<file path="src/rtl/interpol_seq.sv">
`default_nettype none
// ============================================================================
// Module      : interpol_seq
// Description : Sequences signed X samples from a small input FIFO through an
//               external handshaked interpolator and presents each Y result
//               on a valid/ready output port, one transaction at a time.
//               Optional watchdog: define INTERPOL_SEQ_TIMEOUT_EN to abort a
//               transaction stuck waiting on the interpolator.
// Revision    : 1.0 - initial release
// ============================================================================
module interpol_seq #(
  parameter int N              = 16,
  parameter int M              = 16,
  parameter int DEPTH          = 4,
  parameter int TIMEOUT_CYCLES = 64
) (
  input  logic                   clock,
  input  logic                   reset,
  input  logic                   in_valid,
  output logic                   in_ready,
  input  logic [N-1:0]           in_data,
  output logic                   ip_start,
  output logic [N-1:0]           ip_x,
  input  logic                   ip_ready,
  input  logic [M-1:0]           ip_y,
  output logic                   out_valid,
  input  logic                   out_ready,
  output logic [M-1:0]           out_data,
  output logic                   busy,
  output logic [$clog2(DEPTH):0] level,
  output logic                   err
);

  localparam int c_AW = (DEPTH > 1) ? $clog2(DEPTH) : 1;
  localparam int c_LW = $clog2(DEPTH) + 1;
  localparam logic [c_LW-1:0] c_FULL    = c_LW'(DEPTH);
  localparam logic [c_AW-1:0] c_PTR_MAX = c_AW'(DEPTH - 1);

  typedef enum logic [2:0] {
    S_IDLE   = 3'd0,
    S_START  = 3'd1,
    S_WAITLO = 3'd2,
    S_WAITHI = 3'd3,
    S_OUT    = 3'd4
  } state_t;

  state_t          r_state;
  state_t          w_next;
  logic [N-1:0]    r_mem [DEPTH];
  logic [c_AW-1:0] r_wr_ptr;
  logic [c_AW-1:0] r_rd_ptr;
  logic [c_LW-1:0] r_level;
  logic            w_push;
  logic            w_pop;
  logic            w_capture;
  logic            w_timeout;
  logic            w_wd_hit;

  // in_ready is forced low while reset is held so nothing is accepted into a FIFO being cleared
  assign in_ready = reset && (r_level != c_FULL);
  assign w_push   = in_valid && in_ready;
  assign level    = r_level;
  assign busy     = reset && ((r_state != S_IDLE) || (r_level != '0));

  // Sample storage; contents need no reset because level/pointers gate every read
  always_ff @(posedge clock) begin
    if (w_push) begin
      r_mem[r_wr_ptr] <= in_data;
    end
  end

  // FIFO pointers and occupancy; simultaneous push and pop leave level unchanged
  always_ff @(posedge clock) begin
    if (!reset) begin
      r_wr_ptr <= '0;
      r_rd_ptr <= '0;
      r_level  <= '0;
    end else begin
      if (w_push) begin
        r_wr_ptr <= (r_wr_ptr == c_PTR_MAX) ? '0 : r_wr_ptr + 1'b1;
      end
      if (w_pop) begin
        r_rd_ptr <= (r_rd_ptr == c_PTR_MAX) ? '0 : r_rd_ptr + 1'b1;
      end
      case ({w_push, w_pop})
        2'b10:   r_level <= r_level + 1'b1;
        2'b01:   r_level <= r_level - 1'b1;
        default: r_level <= r_level;
      endcase
    end
  end

`ifdef INTERPOL_SEQ_TIMEOUT_EN
  localparam int c_CW = $clog2(TIMEOUT_CYCLES + 1);
  localparam logic [c_CW-1:0] c_WD_LAST = c_CW'(TIMEOUT_CYCLES - 1);

  logic [c_CW-1:0] r_wd_cnt;
  logic            r_err;

  // Hit on the last permitted wait cycle so the abort lands exactly TIMEOUT_CYCLES cycles in
  assign w_wd_hit = ((r_state == S_WAITLO) || (r_state == S_WAITHI)) && (r_wd_cnt == c_WD_LAST);
  assign err      = r_err;

  // Watchdog counts wait-state cycles per transaction; err is sticky until reset
  always_ff @(posedge clock) begin
    if (!reset) begin
      r_wd_cnt <= '0;
      r_err    <= 1'b0;
    end else begin
      if (w_next == S_START) begin
        r_wd_cnt <= '0;
      end else if ((r_state == S_WAITLO) || (r_state == S_WAITHI)) begin
        r_wd_cnt <= r_wd_cnt + 1'b1;
      end
      if (w_timeout) begin
        r_err <= 1'b1;
      end
    end
  end
`else
  assign w_wd_hit = 1'b0;
  assign err      = 1'b0;
`endif

  // Next-state decode; a genuine interpolator response takes priority over the watchdog
  always_comb begin
    w_next    = r_state;
    w_pop     = 1'b0;
    w_capture = 1'b0;
    w_timeout = 1'b0;
    case (r_state)
      S_IDLE: begin
        if ((r_level != '0) && ip_ready) begin
          w_pop  = 1'b1;
          w_next = S_START;
        end
      end
      S_START: begin
        w_next = S_WAITLO;
      end
      S_WAITLO: begin
        if (!ip_ready) begin
          w_next = S_WAITHI;
        end else if (w_wd_hit) begin
          w_timeout = 1'b1;
          w_next    = S_IDLE;
        end
      end
      S_WAITHI: begin
        if (ip_ready) begin
          w_capture = 1'b1;
          w_next    = S_OUT;
        end else if (w_wd_hit) begin
          w_timeout = 1'b1;
          w_next    = S_IDLE;
        end
      end
      S_OUT: begin
        if (out_ready) begin
          w_next = S_IDLE;
        end
      end
      default: begin
        w_next = S_IDLE;
      end
    endcase
  end

  // State, operand, start pulse and result registers
  always_ff @(posedge clock) begin
    if (!reset) begin
      r_state   <= S_IDLE;
      ip_start  <= 1'b0;
      ip_x      <= '0;
      out_valid <= 1'b0;
      out_data  <= '0;
    end else begin
      r_state  <= w_next;
      ip_start <= (w_next == S_START);
      if (w_pop) begin
        ip_x <= r_mem[r_rd_ptr];
      end
      if (w_capture) begin
        out_data  <= ip_y;
        out_valid <= 1'b1;
      end else if ((r_state == S_OUT) && out_ready) begin
        out_valid <= 1'b0;
      end
    end
  end

endmodule
`default_nettype wire
</file>
<file path="config.mk">
export PLATFORM = asap7
export DESIGN_NAME = interpol_seq
export DESIGN_NICKNAME = d
export VERILOG_FILES = /design/src/rtl/interpol_seq.sv
export SDC_FILE = /design/constraint.sdc
export NUM_CORES = 1
export LEC_CHECK = 0
export BUFFER_PORTS_ARGS = -buffer_cell BUFx2_ASAP7_75t_R
export CORE_AREA = 1 1 12.3 12.5
export CORNER = BC
export DETAILED_ROUTE_END_ITERATION = 10
export DIE_AREA = 0 0 13.3 13.5
export HOLD_SLACK_MARGIN = 8.0
export PLACE_DENSITY_LB_ADDON = 0.05
export SLEW_MARGIN = 40
export SYNTH_ARGS = -nofsm -noshare
export SYNTH_HDL_FRONTEND = slang
export SYNTH_SLANG_ARGS = --single-unit
</file>
<file path="constraint.sdc">
# times in ps, capacitances in fF
create_clock -name clock -period 200 [get_ports clock]
set_input_delay 10 -clock clock [delete_from_list [all_inputs] [get_ports clock]]
set_output_delay 10 -clock clock [all_outputs]
set_load 1 [all_outputs]
</file>
==> metrics.md, run 1 <==
| Metric | Value |
|---|---|
| Result of the run | finished clean |
| Hold violation count in the final report | 0 |
| Placer Congestion | between 0.5 and 0.6 |
| Library cells used by synthesis | 29 |
| Share of the synthesized area in compound gates (AO/OA/AOI/OAI) | about a quarter |
| Layout Area Growth over Synthesis | 22.8% |
| Average instance area after synthesis | around 0.13 um^2 |
| Cell-internal power | about 1.5 mW |
| M4 layer wire length in the routed design | about 130 um |
| Worst Skew | around 3.4 ps |
| Crit path capture type | flip-flop |
| Final Power | 2.09 mW |
| First-pass GRT wire length | between 2000 and 2500 um |
| Maximum number of pins on one net before global-route repair | 45 |
| Diodes inserted | 0 |
| Critical-path top delay cell | DFFHQNx1 |
| Leading cell type by number of instances after synthesis | DFFHQNx1 |
| Fraction of the yosys area taken by sequential cells | between 40% and 50% |
| Worst-Margin Slew | 99.3 ps |
| Dominant combinational cell family by area after synthesis | compound AO/OA/AOI/OAI gates |
| Proportion of power drawn by combinational gates | 27.7% |
| First DRT Iteration DRCs | between 100 and 150 |
| Critical path, cell by cell | BUFx3 -> NAND2x1 -> OA211x2 -> AND2x4 -> AO21x2 -> BUFx2 |
| CTS Root Buffer Type | BUFx4 |
| Part of the power in registers | roughly half |
| Clock edge transition at the registers on the reported setup and hold paths | roughly 22 ps |
| Proportion of total power due to net switching | between 20% and 30% |
| Area fraction in and, or, nand and nor cells after synthesis | just over 20% |
| Starting density of the core | a little under three fifths |
| H-tree lvl count | 3 |
| Total GRT Usage | around a tenth |
| Maximum fanout count along the critical path | 16 |
| Maximum clock frequency | roughly 5.2 GHz |
| Number of buffers added on ports | 75 |
| M3 routed wirelength | ~700 um |
| Most used flip-flop cell after synthesis | DFFHQNx1 |
| Number of top-level pins | a little under 80 |
| Die Y-Extent | 13.5 um |
| Post-route setup TNS | 0 ps |
| DRC viols | 0 |
| DRT M2 WL | slightly below 600 um |
| Cell area power density | around 24000 nW/um^2 |
| Worst ir drop on vdd | 0.0125 V |
| Synthesized instance count | around 570 |
| Delay of the slowest cell on the worst path | roughly 42 ps |
| Cell types with the largest area share after synthesis | DFFHQNx1 44%, AND3x1 8.4%, OA211x2 8.3% |
| Source-to-sink clock delay at the later pin of the worst-skew pair | approximately 50 ps |
| Die Width | around 13 um |
| Vias in the first global route | a little over 5000 |
| Total nets after synthesis | around 610 |
| Number of buffers added by the clock tree synthesis step | 9 |
| Type of the worst min-delay path | in -> reg |
| Fraction of registers with async set/reset | 0% |
| Psw | between 0.5 and 0.6 mW |
| Rows | 42 |
| Number of nets with antenna violations after detailed routing | 0 |
| Fill cell instance count of the final layout | ~680 |
| Total leakage power | 56.3 nW |
| Number of pins with negative max-slew slack in the final report | 0 |
| Final routed wire length divided by cell count | about 1.7 um |
| Detailed-route via count | 5447 |
| Remaining global-route overflow | 0 |
| Number of violations of the max-capacitance limit | 0 |
| #FFs+latches synth | 108 |
| Max Root-Sink Buffers | 2 |
| Number of sinks on the clock net | 108 |
| Core box area | 127 um^2 |
| Final core utilization | between 60 and 70% |
| Final period util | between 90% and 100% |
| Number of setup violations in the final report | 0 |
| Vias per inst | between 6 and 7 |
| Ranking of synthesized cells by instance count | 108 x DFFHQNx1, 91 x INVx1, 69 x AND3x1 |
| Flop2flop setup slack | between 9 and 10 ps |
| Area of the die | 180 um^2 |
| Biggest area consumer among synthesized cells | DFFHQNx1 |
| Required time of the worst setup path | roughly 240 ps |
| DRT Pass-1 Iters | 4 |
| Kind of critical path | reg -> reg |
| Critical path buffer and inverter count | 2 |
| Mapped Area | around 70 um^2 |
| Clock network fraction of design power | between 20% and 30% |
| Rel. slew slack | 69.0% |
| Number of nets in the finished design | 787 |
| Sort of element at the start of the critical path | flip-flop |
| Period minus WS final | 191 ps |
| Post-detailed-routing wire length | ~1400 um |
| Synth top area share | about 44% |
| Top Family by Delay on Critical Path | compound AO/OA/AOI/OAI gates |
| Post-synthesis share of cell area spent on xor and xnor gates | less than 1% |
| Clock tree from TritonCTS | built |
| Layout cell share with drive strength beyond 1 | around 45% |
| Arrival time worst endpoint | 234 ps |
| Unrepaired setup endpoints after global routing | false |
| Dpl hpwl | just over 900 um |
| Yosys warning total | 1 |
| Adder and majority cell fraction of the synthesized area | 0% |
==> cell usage in the layout (no fill, tap or decap), types with 2 or more instances in the layout <==
cell        n
OA21x2      4
NAND2x2     4
AO21x1     43
AO21x2     40
OR3x1      22
OA211x2    51
INVx1      91
BUFx3      16
AND2x2      4
BUFx2     193
BUFx4       9
DFFHQNx1  107
NAND2x1    54
BUFx4f      4
AND3x1     69
OAI21x1     2
AND2x4      2
AOI21x1    19
XNOR2x2     2
BUFx6f      6
==> worst paths after layout <==
check / start / to / cells after the start
max: level[1] / r_mem[0][0] / 6
min: in_data[8] / r_mem[1][8] / 5
max reg2reg: level[1] / r_mem[0][0] / 6
min reg2reg: r_state[2] / r_state[1] / 1
==> kinds of logic (layout without fill, tap and decap cells) <==
family | count (synthesis) | in the layout
flip-flops | 108 | 108
AO/OA/AOI/OAI | 161 | 161
AND/OR/NAND/NOR | 161 | 161
XOR/XNOR | 2 | 2
other | 1 | 1
buffers and inverters | 136 | 321
==> worst register-to-register path, stage by stage, from the launching register on <==
cell,delay [ps]
DFFHQNx1,42
BUFx3,17
NAND2x1,16
OA211x2,42
AND2x4,35
AO21x2,22
BUFx2,12
==> layer usage <==
layer,global-route usage (%),share of wire [%]
M7,0,0
M6,0,0
M4,2.47,9.1
M2,23.6,40
M5,3.07,3.0
M3,20.0,48
==> power groups by stage <==
stage               sequential [mW]  clock [mW]  combinational (mW)
floorplan                      1.09           0               0.417
global placement               1.09           0               0.503
detailed placement             1.09           0               0.505
CTS                            1.06       0.458               0.575
global route                   1.07       0.475               0.608
finish                         1.06       0.451               0.578
==> stage by stage <==
| step | hold slack (ps) | worst slack [ps] | instances | instance area (um^2) |
|---|---|---|---|---|
| after CTS | 8.24 | 1.38 | 833 | 87.7 |
| after global routing | 8.16 | 3.99 | 838 | 88.0 |
| final | 9.59 | 9.13 | 838 | 88.0 |
| after floorplan | 13.6 | 26.5 | 569 | 71.7 |
| after detailed placement | 29.6 | 21.7 | 702 | 77.3 |
| after global placement | 29.5 | 23.4 | 702 | 77.3 |
==> repair_timing <==
item | CTS | global route
setup endpoints to repair | 1 | 1
hold endpoints to repair | 88 | 3
hold buffers | 114 | 3
resized for setup | 2 | 0
setup buffers | 2 | 3
==> state kept, by name (all words and copies together), names as in the netlist <==
name / cells
r_mem: 64
ip_x: 16
out_data: 16
level: 3
r_state: 3
r_rd_ptr: 2
r_wr_ptr: 2
ip_start: 1
out_valid: 1
==> final cells by class <==
cell class | count | area [um^2] | area share [%]
multi-input combinational | 324 | 32.0 | 36.4
sequential | 108 | 31.5 | 35.8
timing repair buffer | 214 | 16.3 | 18.5
inverter | 92 | 4.04 | 4.59
tap | 84 | 2.45 | 2.78
clock buffer | 15 | 1.69 | 1.92
tie | 1 | 0.0437 | 0.0497
No activity file was read; power rests on OpenSTA's default activity.
==> run 2, diff against run 1 <==
CORE_AREA = 1 1 11.9 12.1   (was 1 1 12.3 12.5)
DIE_AREA = 0 0 12.9 13.1   (was 0 0 13.3 13.5)
clock period = 230 ps   (was 200 ps; I/O delays follow)
==> metrics.md, run 2 (same netlist as run 1, synthesis figures left out) <==
| Metric | Value |
|---|---|
| Critical path buffer and inverter count | 2 (unchanged) |
| Final routed wire length divided by cell count | 1.79 um (+3.6%) |
| Source of the critical timing path | level[1] |
| Type of the worst min-delay path | in -> reg |
| Starting density of the core | 61.2% (+4.9 points) |
| Vias in the first global route | 5215 (+3.0%) |
| Die Width | 12.9 um (-3.0%) |
| First-pass GRT wire length | 2370 um (+0.47%) |
| Delay of the slowest cell on the worst path | 55 ps (+14 ps) |
| Layout cell share with drive strength beyond 1 | 44.0% (-1.3 points) |
| Flop2flop setup slack | 30 ps (+21 ps) |
| Maximum fanout count along the critical path | 19 (+3) |
| Final core utilization | 73.4% (+4.3 points) |
| Worst Hold Margin | 10.6 ps (+0.979 ps) |
| Worst-Margin Slew | 113 ps (+13.2 ps) |
| Worst Skew | 3.88 ps (+0.524 ps) |
| Dpl ws | 36.0 ps (+14.3 ps) |
| Unrepaired setup endpoints after global routing | false |
| Critical-path top delay cell | DFFHQNx1 |
| Worst ir drop on vdd | 0.0104 V (-17%) |
| Capture point of the worst reg-to-reg path | r_mem[0][2] |
| R2R cell count | 5 (-1) |
| Commonest cells after routing, fill and taps aside | 183 x BUFx2, 106 x DFFHQNx1, 91 x INVx1, 69 x AND3x1, 54 x NAND2x1 |
| Number of placed cells counting well taps | 693 (-1.3%) |
| Kind of critical path | reg -> out |
| Total leakage power | 54.7 nW (-2.9%) |
| Required time of the worst setup path | 219 ps (-24 ps) |
| Number of flip-flops in the largest register | 64 (unchanged) |
| Number of pins with negative max-slew slack in the final report | 0 (unchanged) |
| Total GRT Usage | 10.8% (+0.71 points) |
| DRT Pass-1 Iters | 3 (-1) |
| Number of top-level pins | 77 (unchanged) |
| Diodes inserted | 0 (unchanged) |
| Vias per inst | 6.67 (+2.6%) |
| Register ranked first by flip-flop count | r_mem |
| Crit path capture type | output port |
| Result of the run | finished clean |
| Placer Congestion | 0.553 (+2.7%) |
| Area after detailed placement | 76.6 um^2 (-0.94%) |
| Rows | 40 (-4.8%) |
| Clock tree from TritonCTS | built |
| Dpl hpwl | 899 um (-2.4%) |
| Number of nets with antenna violations after detailed routing | 0 (unchanged) |
| Die Y-Extent | 13.1 um (-3.0%) |
| Cell area power density | 20500 nW/um^2 (-14%) |
| Final Power | 1.77 mW (-15%) |
| First DRT Iteration DRCs | 116 (-3.3%) |
| Beginning of the worst hold path | out_ready |
| Number of buffers added by the clock tree synthesis step | 9 (unchanged) |
| CTS Root Buffer Type | BUFx4 |
| Arrival time worst endpoint | 209 ps (-25 ps) |
| Layout Area Growth over Synthesis | 20.1% |
| Critical path, cell by cell | NAND3x1 -> BUFx3 -> OR3x1 -> AND2x2 -> BUFx2 |
| Leading cell type in the layout, fill and taps excluded | BUFx2 |
| Stages on worst setup path | 5 (-1) |
| Least setup slack across all paths after layout | 9.96 ps (+0.828 ps) |
| Core box area | 117 um^2 (-8.0%) |
| Sort of element at the start of the critical path | flip-flop |
| Max Root-Sink Buffers | 2 (unchanged) |
| Area of the die | 169 um^2 (-5.9%) |
| Rel. slew slack | 64.8% (-4.1 points) |
| Maximum number of pins on one net before global-route repair | 45 (unchanged) |
| Worst R2R Start | level[1] |
| Number of nets in the finished design | 770 (-2.2%) |
| H-tree lvl count | 3 (unchanged) |
| Number of violations of the max-capacitance limit | 0 (unchanged) |
| Period minus WS final | 220 ps |
| Clock edge transition at the registers on the reported setup and hold paths | 21 ps (about the same) |
| Post-route setup TNS | 0 ps (unchanged) |
| Number of setup violations in the final report | 0 (unchanged) |
| Number of buffers added on ports | 75 (unchanged) |
| Maximum clock frequency | roughly 4.5 GHz |
| DRC viols | 0 (unchanged) |
| Source-to-sink clock delay at the later pin of the worst-skew pair | 50 ps (about the same) |
| Remaining global-route overflow | 0 (unchanged) |
| Hold violation count in the final report | 0 (unchanged) |
| Detailed-route via count | 5450 (+0.055%) |
| Setup crit end | busy |
| Number of cells in the finished layout apart from fillers | 817 (-2.5%) |
| Top Family by Delay on Critical Path | simple AND/OR/NAND/NOR gates |
| Final period util | between 90% and 100% |
| Post-detailed-routing wire length | 1460 um (+0.97%) |
| Design Area, Final | 86.1 um^2 (-2.2%) |
| Leading registers by flop count | r_mem x64, ip_x x16, out_data x16 |
| Number of sinks on the clock net | 108 (unchanged) |
run 2: layout make-up:
type | instances | area [um^2]
inverters | 92 | 4.04
clock inverters | 1 | 0.0729
flip-flops and latches | 108 | 31.5
fillers | 620 | 31.1
clock buffers | 14 | 1.41
well taps | 80 | 2.33
multi-input cells | 324 | 31.9
repair buffers | 197 | 14.8
tie cells | 1 | 0.0437
run 2: what timing repair did:
action / 4_1_cts / 5_1_grt
endpoints found under the hold margin: 85 / 5
pin swaps: 0 / 0
hold buffers: 104 / 2
gates resized for setup: 1 / 0
endpoints found under the setup margin: 1 / 1
setup buffers: 0 / 3
run 2: how the worst min path moves through the flow:
stage	to	cells past startpoint
floorplan	r_mem[0][4]	1
global placement	r_mem[0][6]	2
detailed placement	r_mem[0][4]	2
CTS	r_mem[3][4]	5
global route	out_valid	5
finish	out_valid	5
run 2: worst register-to-register path, delay by kind of cell, from the launching register on:
kind	cells	stage delay (ps)
compound gates	2	66
flops	1	54
simple gates	2	61
buf+inv	1	13
run 2: metal layers:
layer / global-route usage (%) / share of wire, % / routed length, um / up-vias
M7: 0 / 0 / 0 / -
M1: - / - / - / 2214
M3: 21.6 / 48 / 706 / 292
M2: 25.3 / 39 / 568 / 2898
M5: 3.25 / 3.0 / 44 / 0
M4: 2.56 / 9.7 / 141 / 46
M6: 0 / 0 / 0 / 0
run 2: where the power goes:
part,internal [mW],switching [mW]
clock network,0.139,0.224
registers,0.866,0.0594
logic,0.267,0.211
total,1.27,0.494
==> run 3, diff against run 2 <==
REMOVE_ABC_BUFFERS = 1   (was unset)
SLEW_MARGIN = unset   (was 40)
TNS_END_PERCENT = 5   (was unset)
==> metrics.md, run 3 (same netlist as run 1, synthesis figures left out) <==
| Metric | Value |
|---|---|
| Leading cell type in the layout, fill and taps excluded | BUFx2 |
| Clock tree from TritonCTS | built |
| M4 layer wire length in the routed design | 126 um (-11%) |
| Crit path capture type | output port |
| R2R cell count | 5 (unchanged) |
| Area used by multi-input combinational logic | 31.9 um^2 (unchanged) |
| Worst ir drop on vdd | 0.00973 V (-6.7%) |
| Area occupied by registers | 31.5 um^2 (unchanged) |
| Kind of critical path | reg -> out |
| Number of top-level pins | 77 (unchanged) |
| Unrepaired setup endpoints after global routing | false |
| Required time of the worst setup path | 219 ps (about the same) |
| Core box area | 117 um^2 (unchanged) |
| CTS Root Buffer Type | BUFx4 |
| Remaining global-route overflow | 0 (unchanged) |
| Leading registers by flop count | r_mem x64, ip_x x16, out_data x16 |
| M3 routed wirelength | 747 um (+5.8%) |
| Result of the run | finished clean |
| Clock edge transition at the registers on the reported setup and hold paths | 24 ps (+3 ps) |
| Die Width | 12.9 um (unchanged) |
| Number of pins with negative max-slew slack in the final report | 0 (unchanged) |
| Worst Skew | 3.61 ps (-0.268 ps) |
| Worst Hold Margin | 10.1 ps (-0.442 ps) |
| Number of setup violations in the final report | 0 (unchanged) |
| First DRT Iteration DRCs | 132 (+14%) |
| Hold violation count in the final report | 0 (unchanged) |
| H-tree lvl count | 3 (unchanged) |
| DRT Pass-1 Iters | 4 (+1) |
| Number of nets in the finished design | 769 (-0.13%) |
| Maximum number of pins on one net before global-route repair | 66 (+47%) |
| Number of sinks on the clock net | 108 (unchanged) |
| Maximum fanout count along the critical path | 10 (-9) |
| Commonest cells after routing, fill and taps aside | 185 x BUFx2, 106 x DFFHQNx1, 91 x INVx1, 69 x AND3x1, 54 x NAND2x1 |
| Die Y-Extent | 13.1 um (unchanged) |
| Number of nets with antenna violations after detailed routing | 0 (unchanged) |
| Worst-Margin Slew | 109 ps (-3.89 ps) |
| Period minus WS final | 215 ps (-5.21 ps) |
| Number of violations of the max-capacitance limit | 0 (unchanged) |
| Max Root-Sink Buffers | 2 (unchanged) |
| Hold Crit Depth | 5 (unchanged) |
| Final Power | 1.84 mW (+4.4%) |
| Post-detailed-routing wire length | 1480 um (+1.2%) |
| Dpl hpwl | 884 um (-1.7%) |
| Sort of element at the start of the critical path | flip-flop |
| Fill cell instance count of the final layout | 611 (-1.5%) |
| Vias per inst | 6.81 (+2.1%) |
| Type of the worst min-delay path | in -> reg |
| DRT M2 WL | 555 um (-2.3%) |
| DRC viols | 0 (unchanged) |
| Maximum clock frequency | 4.65 GHz (+2.4%) |
| Cell area power density | 21300 nW/um^2 (+3.9%) |
| Register ranked first by flip-flop count | r_mem |
| Rows | 40 (unchanged) |
| Diodes inserted | 0 (unchanged) |
| Number of flip-flops in the largest register | 64 (unchanged) |
| Layout Area Growth over Synthesis | 20.6% |
| Layout cell share with drive strength beyond 1 | 44.0% (unchanged) |
| Number of buffers added on ports | 75 (unchanged) |
| Source-to-sink clock delay at the later pin of the worst-skew pair | 50 ps (about the same) |
| Number of buffers added by the clock tree synthesis step | 9 (unchanged) |
| Total GRT Usage | 10.9% (+0.15 points) |
| Detailed-route via count | 5566 (+2.1%) |
| Final period util | 93.4% (-2.3 points) |
| Rel. slew slack | 66.1% (+1.2 points) |
| First-pass GRT wire length | 2400 um (+1.4%) |
| Arrival time worst endpoint | 203 ps (-5 ps) |
| Vias in the first global route | 5240 (+0.48%) |
| Final routed wire length divided by cell count | 1.81 um (+1.2%) |
| Starting density of the core | 61.2% (unchanged) |
| Area of the die | 169 um^2 (unchanged) |
| Total leakage power | 54.6 nW (about the same) |
| Placer Congestion | 0.537 (-2.9%) |
run 3: cell count changes in the layout (fill, tap and decap cells not counted):
cell	delta
BUFx12	+3
BUFx2	+2
BUFx3	-5
BUFx4f	-2
BUFx6f	+1
INVx3	+1
run 3: final timing paths:
kind | from | endpoint | slack [ps]
min reg2reg | r_state[2] | r_state[1] | 43
max reg2reg | level[1] | r_mem[0][10] | 28
max | level[2] | busy | 15
min | in_data[5] | r_mem[2][5] | 10
run 3: area by class of cell:
class / count / area share (%)
clock buffers: 14 / 2.09
well taps: 80 / 2.70
multi-input cells: 324 / 36.9
inverters: 92 / 4.67
tie cells: 1 / 0.0506
repair buffers: 196 / 17.0
clock inverters: 2 / 0.169
flip-flops and latches: 108 / 36.5
run 3: power by group:
part / total, mW / internal, mW / switching, mW
Clock: 0.434 / 0.202 / 0.232
Combinational: 0.485 / 0.271 / 0.214
Sequential: 0.924 / 0.866 / 0.0583
run 3: metal layers:
metal  global-route usage (%)  share of wire (%)
M7                          0                  0
M6                          0                  0
M5                       3.60                3.3
M4                       2.63                8.5
M3                       23.2                 51
M2                       23.7                 38
run 3: repair_timing:
action,4_1_cts,5_1_grt
setup buffers,0,0
endpoints found under the setup margin,0,1
resized for setup,0,1
hold buffers,105,4
hold endpoints to repair,85,4
run 3: worst max-delay path, stage by stage (launching register included):
cell and delay (ps):
DFFHQNx2 60, NAND3x1 28, BUFx3 24, OR3x1 14, AND2x2 14, BUFx2 13
run 3: stage by stage:
stage	cells	util (%)	setup slack, ps	setup TNS, ps	cell area, um^2
global placement	692	65.3	38.4	0	76.6
CTS	813	73.5	6.59	0	86.2
floorplan	525	-	-63.3	-2642	67.5
global route	817	73.8	6.03	0	86.5
detailed placement	692	65.3	36.5	0	76.6
finish	817	73.8	15.2	0	86.5
